## src/rtl/arp_ctrl_pkg.sv

```systemverilog
// Shared ARP controller definitions: frame type codes, broadcast address,
// FSM state encoding and counter sizing helper.
package arp_ctrl_pkg;

  localparam logic        ARP_REQ   = 1'b0;
  localparam logic        ARP_REPLY = 1'b1;
  localparam logic [47:0] BCAST_MAC = 48'hFFFF_FFFF_FFFF;

  typedef enum logic [1:0] {
    ST_IDLE       = 2'd0,
    ST_SEND       = 2'd1,
    ST_WAIT_TX    = 2'd2,
    ST_WAIT_REPLY = 2'd3
  } arp_state_e;

  // Bits needed to hold values 0..max_val without wrapping.
  function automatic int cnt_width(input int max_val);
    return (max_val < 2) ? 1 : $clog2(max_val + 1);
  endfunction

endpackage

```

## src/rtl/arp_cache.sv

```systemverilog
// Single-entry ARP cache: overwritten by every received ARP frame,
// combinational lookup against the IP being resolved.
module arp_cache
  import arp_ctrl_pkg::*;
(
  input  logic        gmii_clk,
  input  logic        rst,
  input  logic        wr_en,
  input  logic [47:0] wr_mac,
  input  logic [31:0] wr_ip,
  input  logic [31:0] lookup_ip,
  output logic        hit,
  output logic        cache_valid,
  output logic [47:0] cache_mac,
  output logic [31:0] cache_ip
);

  always_ff @(posedge gmii_clk) begin
    if (rst) begin
      cache_valid <= 1'b0;
      cache_mac   <= '0;
      cache_ip    <= '0;
    end else if (wr_en) begin
      cache_valid <= 1'b1;
      cache_mac   <= wr_mac;
      cache_ip    <= wr_ip;
    end
  end

  assign hit = cache_valid && (cache_ip == lookup_ip);

endmodule

```

## src/rtl/arp_ctrl.sv

```systemverilog
// ARP control FSM: answers incoming requests, resolves one IP at a time with
// timed retries, and keeps a single learned MAC/IP entry.
module arp_ctrl
  import arp_ctrl_pkg::*;
#(
  parameter int REQ_TIMEOUT = 125_000_000,
  parameter int MAX_TRY     = 3
) (
  input  logic        gmii_clk,
  input  logic        rst,
  input  logic        arp_rx_done,
  input  logic        arp_rx_type,
  input  logic [47:0] src_mac,
  input  logic [31:0] src_ip,
  input  logic        gmii_tx_done,
  input  logic        resolve_req,
  input  logic [31:0] resolve_ip,
  output logic        arp_tx_en,
  output logic        arp_tx_type,
  output logic [47:0] des_mac,
  output logic [31:0] des_ip,
  output logic        resolve_busy,
  output logic        resolve_done,
  output logic        resolve_fail,
  output logic        cache_valid,
  output logic [47:0] cache_mac,
  output logic [31:0] cache_ip
);

  localparam int TMO_W = cnt_width(REQ_TIMEOUT);
  localparam int TRY_W = cnt_width(MAX_TRY);
  localparam logic [TMO_W-1:0] TMO_LAST = TMO_W'(REQ_TIMEOUT - 1);
  localparam logic [TRY_W-1:0] TRY_MAX  = TRY_W'(MAX_TRY);

  arp_state_e       state_q, state_d;
  logic             reply_pend_q;
  logic             req_pend_q;
  logic [47:0]      rq_mac_q;
  logic [31:0]      rq_ip_q;
  logic [31:0]      target_ip_q;
  logic             busy_q;
  logic [TRY_W-1:0] try_q;
  logic [TMO_W-1:0] tmo_q;
  logic             tx_type_q;
  logic [47:0]      des_mac_q;
  logic [31:0]      des_ip_q;
  logic             done_q;
  logic             fail_q;

  logic             cache_hit;
  logic             rx_request;
  logic             reply_match;
  logic             accept;
  logic             hit_done;
  logic             send_reply;
  logic             send_req;
  logic             retry;
  logic             fail;
  logic             tmo_inc;

  arp_cache u_cache (
    .gmii_clk    (gmii_clk),
    .rst         (rst),
    .wr_en       (arp_rx_done),
    .wr_mac      (src_mac),
    .wr_ip       (src_ip),
    .lookup_ip   (resolve_ip),
    .hit         (cache_hit),
    .cache_valid (cache_valid),
    .cache_mac   (cache_mac),
    .cache_ip    (cache_ip)
  );

  assign rx_request  = arp_rx_done && (arp_rx_type == ARP_REQ);
  assign reply_match = arp_rx_done && (arp_rx_type == ARP_REPLY) && busy_q &&
                       (src_ip == target_ip_q);

  always_comb begin
    state_d    = state_q;
    accept     = 1'b0;
    hit_done   = 1'b0;
    send_reply = 1'b0;
    send_req   = 1'b0;
    retry      = 1'b0;
    fail       = 1'b0;
    tmo_inc    = 1'b0;
    case (state_q)
      ST_IDLE: begin
        if (resolve_req && !busy_q) begin
          if (cache_hit) hit_done = 1'b1;
          else           accept   = 1'b1;
        end
        // A pending reply goes first; an accepted request waits in req_pend.
        if (reply_pend_q) begin
          send_reply = 1'b1;
          state_d    = ST_SEND;
        end else if (accept) begin
          send_req = 1'b1;
          state_d  = ST_SEND;
        end
      end
      ST_SEND: begin
        state_d = ST_WAIT_TX;
      end
      ST_WAIT_TX: begin
        if (gmii_tx_done)
          state_d = (busy_q && !reply_match) ? ST_WAIT_REPLY : ST_IDLE;
      end
      ST_WAIT_REPLY: begin
        if (!busy_q || reply_match) begin
          state_d = ST_IDLE;
        end else if (reply_pend_q) begin
          // The dispatch cycle still counts; at the last count the timer
          // holds so the retry fires as soon as the detour returns.
          send_reply = 1'b1;
          state_d    = ST_SEND;
          tmo_inc    = (tmo_q != TMO_LAST);
        end else if (req_pend_q) begin
          send_req = 1'b1;
          state_d  = ST_SEND;
        end else if (tmo_q == TMO_LAST) begin
          if (try_q < TRY_MAX) begin
            retry    = 1'b1;
            send_req = 1'b1;
            state_d  = ST_SEND;
          end else begin
            fail    = 1'b1;
            state_d = ST_IDLE;
          end
        end else begin
          tmo_inc = 1'b1;
        end
      end
      default: state_d = ST_IDLE;
    endcase
  end

  always_ff @(posedge gmii_clk) begin
    if (rst) begin
      state_q      <= ST_IDLE;
      reply_pend_q <= 1'b0;
      req_pend_q   <= 1'b0;
      target_ip_q  <= '0;
      busy_q       <= 1'b0;
      try_q        <= '0;
      tmo_q        <= '0;
      tx_type_q    <= ARP_REQ;
      des_mac_q    <= '0;
      des_ip_q     <= '0;
      done_q       <= 1'b0;
      fail_q       <= 1'b0;
    end else begin
      state_q <= state_d;
      done_q  <= hit_done || reply_match;
      fail_q  <= fail;

      if (rx_request)
        reply_pend_q <= 1'b1;
      else if ((state_q == ST_SEND) && (tx_type_q == ARP_REPLY))
        reply_pend_q <= 1'b0;

      if (reply_match || fail)
        req_pend_q <= 1'b0;
      else if (accept && reply_pend_q)
        req_pend_q <= 1'b1;
      else if (send_req)
        req_pend_q <= 1'b0;

      if (accept)
        busy_q <= 1'b1;
      else if (reply_match || fail)
        busy_q <= 1'b0;

      if (accept)
        target_ip_q <= resolve_ip;

      if (accept)
        try_q <= TRY_W'(1);
      else if (retry)
        try_q <= try_q + TRY_W'(1);

      if (send_req)
        tmo_q <= '0;
      else if (tmo_inc)
        tmo_q <= tmo_q + TMO_W'(1);

      if (send_reply) begin
        tx_type_q <= ARP_REPLY;
        des_mac_q <= rq_mac_q;
        des_ip_q  <= rq_ip_q;
      end else if (send_req) begin
        tx_type_q <= ARP_REQ;
        des_mac_q <= BCAST_MAC;
        des_ip_q  <= accept ? resolve_ip : target_ip_q;
      end
    end
  end

  // Requester latch is pure data; only the reply_pend flag qualifies it.
  always_ff @(posedge gmii_clk) begin
    if (rx_request) begin
      rq_mac_q <= src_mac;
      rq_ip_q  <= src_ip;
    end
  end

  assign arp_tx_en    = (state_q == ST_SEND);
  assign arp_tx_type  = tx_type_q;
  assign des_mac      = des_mac_q;
  assign des_ip       = des_ip_q;
  assign resolve_busy = busy_q;
  assign resolve_done = done_q;
  assign resolve_fail = fail_q;

endmodule

```

## config.mk

```make
export PLATFORM = ihp-sg13g2
export DESIGN_NAME = arp_ctrl
export DESIGN_NICKNAME = d
export VERILOG_FILES = /design/src/rtl/arp_ctrl_pkg.sv /design/src/rtl/arp_cache.sv /design/src/rtl/arp_ctrl.sv
export SDC_FILE = /design/constraint.sdc
export NUM_CORES = 1
export LEC_CHECK = 0
export BUFFER_PORTS_ARGS = -buffer_cell sg13g2_buf_4
export CORE_MARGIN = 20
export CORE_UTILIZATION = 42
export DETAILED_ROUTE_END_ITERATION = 6
export HOLD_SLACK_MARGIN = 0.08
export PLACE_DENSITY = 0.69
export SLEW_MARGIN = 10
export SYNTH_ARGS = -nofsm -noshare
export SYNTH_HDL_FRONTEND = slang
export SYNTH_SLANG_ARGS = --single-unit
```

## constraint.sdc

```tcl
create_clock -name gmii_clk -period 1.7 [get_ports gmii_clk]
set_clock_uncertainty 0.05 [all_clocks]
set_input_delay 0.34 -clock gmii_clk [delete_from_list [all_inputs] [get_ports gmii_clk]]
set_output_delay 0.34 -clock gmii_clk [all_outputs]
set_load 0.01 [all_outputs]
```

# Yosys cells after proc, flatten, opt, wreduce, memory -nomap -nowiden
# Index checks and enable logic that the tools add are counted.
# W data, S select, Z words.
[totals]
reg_bits = 310
latch_bits = 0
mem_bits_rw = 0
romBits = 0
input_bits = 118
out_inout_bits = 166
wordCells = 113
n_memories = 0
[classes]
addsub = 2
n_mul = 0
n_div = 0
magnitude_cmp = 1
eq_ne = 10
n_shift = 0
mux = 57
bitwise_logic = 1
n_reduce_logical = 24
[ops]
columns = ["cell", "n"]
rows = [
  ["$mux W32", 3],
  ["$mux W48", 2],
  ["$eq A32 B32 Y1", 2],
  ["$mux W1", 41],
  ["$add A27 B1 Y27 const B", 1],
  ["$eq A27 B27 Y1 const B", 1],
  ["$ne A27 B27 Y1 const B", 1],
  ["$mux W2", 8],
  ["$reduce_bool A2 Y1", 5],
  ["$logic_and A1 B1 Y1", 9],
  ["$pmux W2 S4", 1],
  ["$reduce_or A2 Y1", 3],
  ["$ne A5 B5 Y1 const B", 1],
  ["$eq A2 B2 Y1 const B", 2],
  ["$pmux W1 S2", 2],
  ["$logic_or A1 B1 Y1", 3],
  ["$ne A3 B3 Y1 const B", 1],
  ["$reduce_and A3 Y1", 1],
  ["$add A2 B1 Y2 const B", 1],
  ["$eq A2 B1 Y1 const B", 1],
  ["$logic_not A1 Y1", 2],
  ["$logic_not A2 Y1", 1],
  ["$lt A2 B2 Y1 const B", 1],
  ["$ne A2 B2 Y1 const B", 1],
  ["$not A1 Y1", 1],
]

# Longest topological paths before layout
# Gate-level depths: netlist of the first run.
[logic_depth]
ltp_word = 10
depth_mapped = 12

# Cells and area by module
# From an unflattened synthesis of the first run, not the netlist that was laid out.
[unflattened]
hier_cells = 1443
hier_area_um2 = 26320.3
[modules_own_cells]
columns = ["mod", "instances", "cells_per_inst", "area_each_um2"]
rows = [
  ["arp_ctrl", 1, 1048, 19481.8],
  ["arp_cache", 1, 395, 6838.5],
]

# Least setup slack after synthesis of the first run
# No wires, ideal clock.
[synth_path]
path_type = "input port to flip-flop"
from = "in src_ip[21]"
to = "reg des_mac_q[0] (netlist: des_mac[0])"
arrival_time_ps = 1568
required_time_ps = 1517
setup_slack_ps = -51
stages = 12
n_path_buf = 5
cell_sequence = "xnor2_1 > nand4_1 > or4_1 > or3_1 > buf_4 > a22oi_1 > buf_4 > and2_1 > buf_8 > buf_16 > buf_16 > a221oi_1"
[synth_between]
elab_chain_len = 6
word_cells_on_any_way = 9
[synth_rtl]
columns = ["item", "line", "text"]
rows = [
  ["from (decl)", "arp_ctrl.sv:14", "input logic [31:0] src_ip,"],
  ["$eq A32 B32 Y1 *", "arp_ctrl.sv:76", "(src_ip == target_ip_q);"],
  ["$logic_and A1 B1 Y1 *", "arp_ctrl.sv:75", "assign reply_match = arp_rx_done && (arp_rx_type == ARP_REPLY) && busy_q &&"],
  ["$logic_or A1 B1 Y1 *", "arp_ctrl.sv:110", "if (!busy_q || reply_match) begin"],
  ["$mux W1", "arp_ctrl.sv:110", ""],
  ["$pmux W1 S2", "arp_ctrl.sv:87", "case (state_q)"],
  ["$mux W48 / $reduce_bool A2 Y1 (equally long branches)", "--", ""],
  ["to (signal assigned)", "arp_ctrl.sv:189", "des_mac_q <= rq_mac_q;"],
  ["to (decl)", "arp_ctrl.sv:45", "logic [47:0] des_mac_q;"],
]
# Every way passes the cells marked *; elsewhere a longest branch is shown, timed or not.
# A chain may end at the register's enable or synchronous reset.

# Worst setup path after layout of the first run
[layout_path]
from = "reg u_cache.cache_ip[3]"
to = "reg des_ip_q[18] (netlist: des_ip[18])"
[layout_between]
elab_chain_len = 9
word_cells_on_any_way = 13
[layout_rtl]
columns = ["item", "line", "text"]
rows = [
  ["from (decl)", "arp_cache.sv:15", "output logic [31:0] cache_ip"],
  ["from (signal assigned)", "arp_cache.sv:26", "cache_ip <= wr_ip;"],
  ["$eq A32 B32 Y1 *", "arp_cache.sv:30", "assign hit = cache_valid && (cache_ip == lookup_ip);"],
  ["$logic_and A1 B1 Y1 *", "arp_cache.sv:30", ""],
  ["$mux W1 *", "arp_ctrl.sv:90", "if (cache_hit) hit_done = 1'b1;"],
  ["$mux W1 *", "arp_ctrl.sv:89", "if (resolve_req && !busy_q) begin"],
  ["$mux W1 *", "arp_ctrl.sv:87", ""],
  ["$mux W1, on equally long branches", "arp_ctrl.sv:97, arp_ctrl.sv:87", ""],
  ["$mux W1 / $mux W32 (equally long branches)", "--", ""],
  ["$pmux W1 S2 / $mux W32 (equally long branches)", "arp_ctrl.sv:87, arp_ctrl.sv:191", ""],
  ["$reduce_bool A2 Y1 (no line) / $mux W32 (equally long branches)", "--", ""],
  ["to (signal assigned)", "arp_ctrl.sv:190", "des_ip_q <= rq_ip_q;"],
  ["to (signal assigned)", "arp_ctrl.sv:194", "des_ip_q <= accept ? resolve_ip : target_ip_q;"],
  ["to (decl)", "arp_ctrl.sv:46", "logic [31:0] des_ip_q;"],
]
# Every way passes the cells marked *; elsewhere a longest branch is shown, timed or not. The select of a mux whose other input is x is not followed.

==> results of run 1 <==
-- cells by family (layout without fill, tap and decap cells) --
kind of cell           Yosys count  after routing  synth area share (%)
AND/OR/NAND/NOR                406            406                  14.1
flip-flops                     310            310                  57.3
buffers and inverters          271            857                  7.25
AO/OA/AOI/OAI                  217            217                  8.69
multiplexers                   113            113                  7.74
XOR/XNOR                        89             89                  4.87
other                            1            310                0.0274
-- worst max path at each step --
stage / endpoint / slack (ps) / cells after the start / start
final: des_ip[18]$_SDFFE_PP0P_ / -110 / 11 / u_cache.cache_ip[3]$_SDFFE_PP0P_
after global placement: des_ip[27]$_SDFFE_PP0P_ / -270 / 11 / src_ip[1]
after detailed placement: des_ip[16]$_SDFFE_PP0P_ / -370 / 10 / resolve_ip[3]
after CTS: des_ip[11]$_SDFFE_PP0P_ / -60 / 11 / target_ip_q[13]$_SDFF_PP0_
after global routing: des_ip[29]$_SDFFE_PP0P_ / -230 / 10 / u_cache.cache_ip[22]$_SDFFE_PP0P_
after floorplan: des_mac[0]$_SDFFE_PP0P_ / -30 / 12 / src_ip[1]
-- cell type report --
type	count	area, um2	share of cell area (%)
flip-flops and latches	310	15200	40.0
multi-input cells	825	9650	25.4
repair buffers	638	7910	20.8
tie cells	310	2250	5.93
clock buffers	49	2030	5.34
inverters	169	920	2.42
clock inverters	1	7.26	0.0191
-- through the flow --
step                      power (mW)  instance area (um2)  setup WS [ps]  utilization, %  hold WS (ps)
final                           20.2                38000           -110            61.6           164
after global routing            20.8                38000           -234            61.6           122
after CTS                       20.1                37500          -60.4            60.7           132
after detailed placement        14.1                34900           -370            56.7           242
after global placement          14.0                34900           -268            56.7           237
after floorplan                 12.5                28700          -34.3               -           232
-- layer usage --
layer | global-route usage (%) | share of wire, % | vias up
Metal5 | 0 | 0 | -
Metal4 | 0.521 | 3.6 | 0
Metal3 | 16.1 | 45 | 275
Metal2 | 23.2 | 51 | 5690
Metal1 | - | - | 6488
-- power groups by stage --
stage | Sequential, mW | Combinational [mW] | Clock (mW)
finish | 11.2 | 3.07 | 5.90
global placement | 11.3 | 2.75 | 0
floorplan | 11.2 | 1.29 | 0
detailed placement | 11.3 | 2.79 | 0
global route | 11.3 | 3.32 | 6.21
CTS | 11.2 | 2.95 | 5.97
-- flip-flops by register name (all words and copies together), names as in the netlist, 27 cells and up --
register and count:
des_mac 48, tmo_q 27, rq_ip_q 32, u_cache.cache_ip 32
rq_mac_q 48, u_cache.cache_mac 48, des_ip 32, target_ip_q 32
-- worst max-delay path: cells and delay by family (launching register included) --
| family | cells | cell delay (ps) |
|---|---|---|
| AOI/OAI and AO/OA | 2 | 260 |
| xor gates and xnor gates | 1 | 100 |
| buffers and inverters | 4 | 450 |
| DFF | 1 | 190 |
| and+or+nand+nor | 4 | 640 |
-- cell usage after synthesis (37+ instances only) --
library cell	instances	area, um2
a221oi_1	48	697
nand2b_1	92	835
nand4_1	42	457
nand2_1	94	682
inv_1	169	920
buf_1	75	544
dfrbpq_1	310	15200
and4_1	37	537
o21ai_1	42	381
a21oi_1	90	816
xnor2_1	64	929
nor2_1	70	508
mux2_1	113	2050
-- what timing repair did --
| item | CTS | global route |
|---|---|---|
| pin swaps | 50 | 60 |
| setup buffers | 17 | 13 |
| gates resized for setup | 43 | 67 |
| setup endpoints to repair | 129 | 145 |
| hold buffers | 0 | 0 |
==> metrics.cfg, run 1 <==
[detailed_routing]
wl_metal2_mm=33.2
vias=12500
ant_nets=0
drt_iter0_markers=651
wl_per_cell_um=28.3
metal3_length_mm=29.6
metal4_length_mm=2.34
drt_drc_violations_left=0
finalWirelength_mm=65.1
viasPerCell=5.41
dr.pass1.iters=4

[power_and_ir_drop]
pwr-share-comb_pct=15.2
power_leakage_nw=1770
p_sw_mw=3.83
cellPowerDensity_nw_per_um2=531
clockPowerShare_pct=29.3
vdd_ir_drop_max_uv=18100
power.internal_mw=16.3
seq_power_share_pct=55.5
p_sw_share_pct=19.0

[clock_network]
clk_pin_slew_worst_paths_ps=30
insertion_delay_ps=310
cts_buffers=48
clock-root-buffer=buf_8
cts_tree=built
clock_path_buffers=3
clock_sinks=310
htreeDepth=3

[worst_setup_path]
worst_path_max_delay_cell=nand4_1
crit_fanout=8
worst-setup-path-type=reg -> reg
critPathCaptureType=flip-flop
r2r-end=des_ip[18]$_SDFFE_PP0P_
crit_chain=xnor2_1, buf_2, nand4_1, nor4_2, nand3_1, a22oi_1, buf_1, or3_1, buf_8, buf_16, o21ai_1
crit_required_ps=1830
worstPathArrival_ps=1940
r2r.worst_path.cells=11
critPathLaunchType=flip-flop
r2r_slack_ps=-110
r2r_start=u_cache.cache_ip[3]$_SDFFE_PP0P_
critPathMaxStageDelay_ps=220

[yosys]
syn_avg_cell_area_um2=18.8
syn_area_um2=26500
ys_seq_elements=310
synth_cell_types=32
synth_flop_cell=dfrbpq_1
syn_inst=1407
ys_seq_area_share_pct=57.3
synth_warnings=1

[sta]
slew_violations=0
max_clock_freq_ghz=0.553
finalCritPeriodShare_pct=106
worst_pin_slew_ps=286
setup_viol=109
fin_crit_ps=1810
rsz0062_at_grt=true
setup_tns_ps=-5090
worst_slack_ps=-110
finalHoldViolCount=0
slew_headroom_pct=88.6
drv_fanout=0

[worst_hold_path]
min_to=u_cache.cache_mac[33]$_SDFFE_PP0P_
hold_path_startpoint=src_mac[33]
hold_path_class=in -> reg
min_path_cells=3

[run_status]
failed_checks=setup timing
outcome=finished with violations

[floorplanning]
die_h_um=291
tap_cells=0
die_w_um=291
dieArea_um2=84800
coreArea_um2=61700
pin_count=284
rows=65
initial_utilization_pct=43.0

[global_route]
track_usage_pct=9.78
antenna_found_initial=0
grt_max_degree=9
gr-total-overflow=0
first_global_vias=13100
grt_pass1_wl_mm=95.7

[layout]
diodes=0
area_growth_syn_to_layout_pct=43.3
fillers=3081
nets=2420
final_cell_mix=310 x tiehi, 303 x dfrbpq_1, 294 x buf_4
fin_cells=2302
final_common_cell=tiehi
drive_gt1_share_pct=21.6

[place]
post-dp-hpwl_mm=53.3
port_buffers=283
dp.cells=2226
place_congestion=0.574

[run]
max-cap-violations=0

(Power assumes the default switching activity.)
==> run 2, diff against run 1 <==
Settings changed: CORE_UTILIZATION 42 to 45, PLACE_DENSITY 0.69 to 0.73.
==> run 2 against run 1 <==
  * The run still ends with setup timing unresolved
  * Count of clock-buffer cells in the layout unchanged
  * Via count decreased by 0.92%
  * Routed wire length decreased by 0.85%
  * Critical path type unchanged
  * Highest routed layer is now Metal5
==> metrics.cfg, run 2 (synthesis gave the netlist of run 1 again) <==
[run_status]
failed_checks=setup timing
outcome=finished with violations

[place]
dp_slack_ps=-413
port_buffers=283
dp.cells=2236
place_congestion=0.585
post-dp-hpwl_mm=52.4

[global_route]
grt_pass1_wl_mm=95.6
gr-total-overflow=0
first_global_vias=13000
antenna_found_initial=0
grt_max_degree=9
track_usage_pct=10.3

[worst_setup_path]
cp_top_family=simple AND/OR/NAND/NOR gates
worst-setup-path-type=reg -> reg
critPathLaunchType=flip-flop
cp.depth=11
critPathMaxStageDelay_ps=230
worstPathArrival_ps=2010
crit_fanout=8
cp_num_buf_inv=4
cp_common_cell=buf_2
worst_path_max_delay_cell=a22oi_1
r2r.worst_path.cells=11
crit_chain=xnor2_1, buf_2, nand4_1, nor4_2, nand3_1, a22oi_1, buf_2, or3_1, buf_8, buf_16, o21ai_1
crit_required_ps=1840
critPathCaptureType=flip-flop

[detailed_routing]
metal4_length_mm=2.15
drt_drc_violations_left=0
wl_metal2_mm=32.4
finalWirelength_mm=64.6
wl_per_cell_um=27.8
ant_nets=0
metal3_length_mm=30.0
drt_iter0_markers=599
dr.pass1.iters=5
vias=12300
viasPerCell=5.32

[sta]
fin_crit_ps=1870
finalCritPeriodShare_pct=110
max_clock_freq_ghz=0.535
rsz0062_at_grt=true
slew_headroom_pct=90.0
finalHoldViolCount=0
worst_slack_ps=-168
worst_pin_slew_ps=252
setup_viol=111
slew_violations=0
drv_fanout=0

[clock_network]
clk_pin_slew_worst_paths_ps=30
htreeDepth=3
clock_sinks=310
cts_tree=built
clock_path_buffers=3
insertion_delay_ps=310
cts_buffers=48
clock-root-buffer=buf_8

[run]
max-cap-violations=0

[layout]
final_cell_mix=310 x tiehi, 303 x dfrbpq_1, 297 x buf_4
final_common_cell=tiehi
fillers=2618
drive_gt1_share_pct=22.4
diodes=0
area_growth_syn_to_layout_pct=45.2
nets=2436
fin_cells=2318

[floorplanning]
tap_cells=0
die_h_um=283
pin_count=284
rows=63
initial_utilization_pct=45.9
coreArea_um2=57700
dieArea_um2=79900
die_w_um=283

[worst_hold_path]
hold_path_class=in -> reg
min_path_cells=3

[power_and_ir_drop]
cellPowerDensity_nw_per_um2=527
vdd_ir_drop_max_uv=9650
power_leakage_nw=1530
p_total_mw=20.3

-- run 2: changes by cell type in the layout (fill, tap and decap cells not counted), sizes merged --
| cell | before | now |
|---|---|---|
| buf | 687 | 703 |
-- run 2: final cells by class --
cell class | count | area [um2] | area share [%]
flip-flops and latches | 310 | 15200 | 39.5
multi-input cells | 825 | 9610 | 25.0
repair buffers | 654 | 8490 | 22.0
tie cells | 310 | 2250 | 5.84
clock buffers | 49 | 2030 | 5.26
inverters | 169 | 920 | 2.39
clock inverters | 1 | 7.26 | 0.0189
-- run 2: power breakdown --
group	internal, mW	switching [mW]
registers	10.9	0.333
clock network	3.80	2.10
logic	1.78	1.40
total	16.5	3.84
-- run 2: layer usage --
| layer | GRT usage (%) | part of all wire (%) | vias up |
|---|---|---|---|
| Metal1 | - | - | 6533 |
| Metal2 | 24.4 | 50 | 5527 |
| Metal3 | 17.3 | 46 | 275 |
| Metal4 | 0.354 | 3.3 | 4 |
| Metal5 | 0 | 0.033 | - |
-- run 2: final timing paths --
kind                               startpoint                                 end  slack (ps)
max          u_cache.cache_ip[3]$_SDFFE_PP0P_             des_ip[16]$_SDFFE_PP0P_        -170
min                               src_mac[16]  u_cache.cache_mac[16]$_SDFFE_PP0P_         160
min reg2reg            rq_mac_q[10]$_DFFE_PP_            des_mac[10]$_SDFFE_PP0P_         250
max reg2reg  u_cache.cache_ip[3]$_SDFFE_PP0P_             des_ip[16]$_SDFFE_PP0P_        -170
-- run 2: per-stage QoR --
step	hold WS (ps)	utilization [%]	area, um2	setup TNS (ps)
6_report	159	66.7	38500	-12150
5_1_grt	121	66.7	38500	-28940
2_1_floorplan	232	-	28700	-686
4_1_cts	129	65.7	38000	-7640
3_3_place_gp	236	60.4	34900	-44280
3_5_place_dp	242	60.4	34900	-48390
-- run 2: tightest hold or removal path, stage by stage --
cell and delay [ps]:
buf_4 60, nand2_1 40, a21oi_1 50
-- run 2: what timing repair did --
item                                    in CTS  in global routing
setup buffers                               25                  9
gates resized for setup                     98                 65
pin swaps                                  130                 35
endpoints found under the setup margin     142                145
hold buffers                                 0                  0
==> run 3, diff against run 2 <==
Settings changed: CAP_MARGIN set to 0, REMOVE_ABC_BUFFERS set to 1.
==> run 3 against run 2 <==
  * The run still ends with setup timing unresolved
  * Sequential power about the same
  * First-iteration DRC count down 0.50%
  * Worst hold slack better by 3.8 ps
  * Sequential cell count unchanged
  * Total power up 0.37%
  * Die area unchanged
  * Highest routed layer unchanged
  * Non-clock buffer count down 10
  * Fmax about the same
  * Combinational power up 1%
==> metrics.cfg, run 3 (synthesis gave the netlist of run 1 again) <==
[run_status]
outcome=finished with violations
failed_checks=setup timing

[place]
post-dp-hpwl_mm=53.0
port_buffers=283
dp.cells=2218
place_congestion=0.593

[detailed_routing]
finalWirelength_mm=65.2
drt_drc_violations_left=0
viasPerCell=5.34
vias=12300
dr.pass1.iters=4
wl_per_cell_um=28.2
drt_iter0_markers=596
ant_nets=0

[floorplanning]
dieArea_um2=79900
coreArea_um2=57700
die_h_um=283
initial_utilization_pct=45.9
rows=63
pin_count=284
die_w_um=283
tap_cells=0

[sta]
rsz0062_at_grt=true
slew_headroom_pct=86.6
drv_fanout=0
finalHoldViolCount=0
slew_violations=0
worst_pin_slew_ps=336
fin_crit_ps=1870
worst_slack_ps=-166
fin_hold_ws_ps=163
max_clock_freq_ghz=0.536
finalCritPeriodShare_pct=110
setup_tns_ps=-12240
setup_viol=126

[layout]
diodes=0
drive_gt1_share_pct=22.4
fin_util_pct=66.3
fin_cells=2308
final_cell_mix=310 x tiehi, 301 x dfrbpq_1, 295 x buf_4
area_growth_syn_to_layout_pct=44.4
final_common_cell=tiehi
nets=2426

[global_route]
first_global_vias=13000
grt_pass1_wl_mm=96.4
track_usage_pct=10.4
antenna_found_initial=0
grt_max_degree=9
gr-total-overflow=0

[power_and_ir_drop]
p_total_mw=20.4
cellPowerDensity_nw_per_um2=532
power_leakage_nw=1530
vdd_ir_drop_max_uv=14700

[worst_setup_path]
cp_top_family=buffers and inverters
cp_num_buf_inv=6
critPathCaptureType=flip-flop
worst_path_max_delay_cell=dfrbpq_1
crit_chain=xnor2_1, buf_2, nand4_1, nor4_1, buf_2, nand3_1, a22oi_1, buf_2, buf_8, buf_16, buf_8, a22oi_1, o21ai_1
critPathMaxStageDelay_ps=190
worstPathArrival_ps=1990
crit_fanout=8
cp_common_cell=buf_2
critPathLaunchType=flip-flop
crit_required_ps=1830
worst-setup-path-type=reg -> reg

[clock_network]
clock_path_buffers=3
cts_tree=built
htreeDepth=3
insertion_delay_ps=310
clock-root-buffer=buf_8
clock_sinks=310
cts_buffers=48
clk_pin_slew_worst_paths_ps=30

[run]
max-cap-violations=0

[worst_hold_path]
hold_path_class=in -> reg

run 3: changes by cell type in the layout (fill, tap and decap cells not counted), sizes merged:
cell,change
buf,-10
run 3: layer usage:
metal | up-vias | routed length [um] | GRT usage [%]
Metal5 | - | 50 | 0
Metal1 | 6509 | - | -
Metal2 | 5520 | 33600 | 25.0
Metal3 | 299 | 29500 | 17.0
Metal4 | 2 | 1970 | 0.381
run 3: timing repair:
item / CTS / global route
setup buffers: 27 / 16
pin swaps: 58 / 58
gates resized for setup: 74 / 69
hold buffers: 0 / 0
setup endpoints to repair: 129 / 146
run 3: worst paths after layout:
kind                                     start                            endpoint  slack, ps  cells past startpoint
max          u_cache.cache_ip[20]$_SDFFE_PP0P_             des_ip[12]$_SDFFE_PP0P_       -170                     13
min reg2reg             rq_mac_q[27]$_DFFE_PP_            des_mac[27]$_SDFFE_PP0P_        250                      2
max reg2reg  u_cache.cache_ip[20]$_SDFFE_PP0P_             des_ip[12]$_SDFFE_PP0P_       -170                     13
min                                src_mac[47]  u_cache.cache_mac[47]$_SDFFE_PP0P_        160                      3
run 3: where the power goes:
group	switching (mW)	internal, mW	total (mW)
Clock	2.12	3.80	5.92
Sequential	0.341	10.9	11.2
Combinational	1.41	1.82	3.23
Total	3.88	16.5	20.4
run 3: final cells by class:
| class | count | area (um2) |
|---|---|---|
| Clock buffer | 49 | 2030 |
| Inverter | 169 | 920 |
| Clock inverter | 1 | 7.26 |
| Sequential cell | 310 | 15200 |
| Fill cell | 2681 | 19400 |
| Tie cell | 310 | 2250 |
| Multi-Input combinational cell | 825 | 9610 |
| Timing Repair Buffer | 644 | 8260 |
run 3: per-stage QoR:
stage	instance area [um2]	setup WS [ps]
floorplan	27700	-1370
global placement	34800	-552
detailed placement	34900	-711
CTS	37600	-66.3
global route	38300	-271
finish	38300	-166
run 3: worst reg2reg max path, delay by kind of cell, from the launching register on:
kind / cells / stage delay, ps
flops: 1 / 190
compound gates: 3 / 310
xor+xnor: 1 / 90
simple gates: 3 / 490
buf+inv: 6 / 610
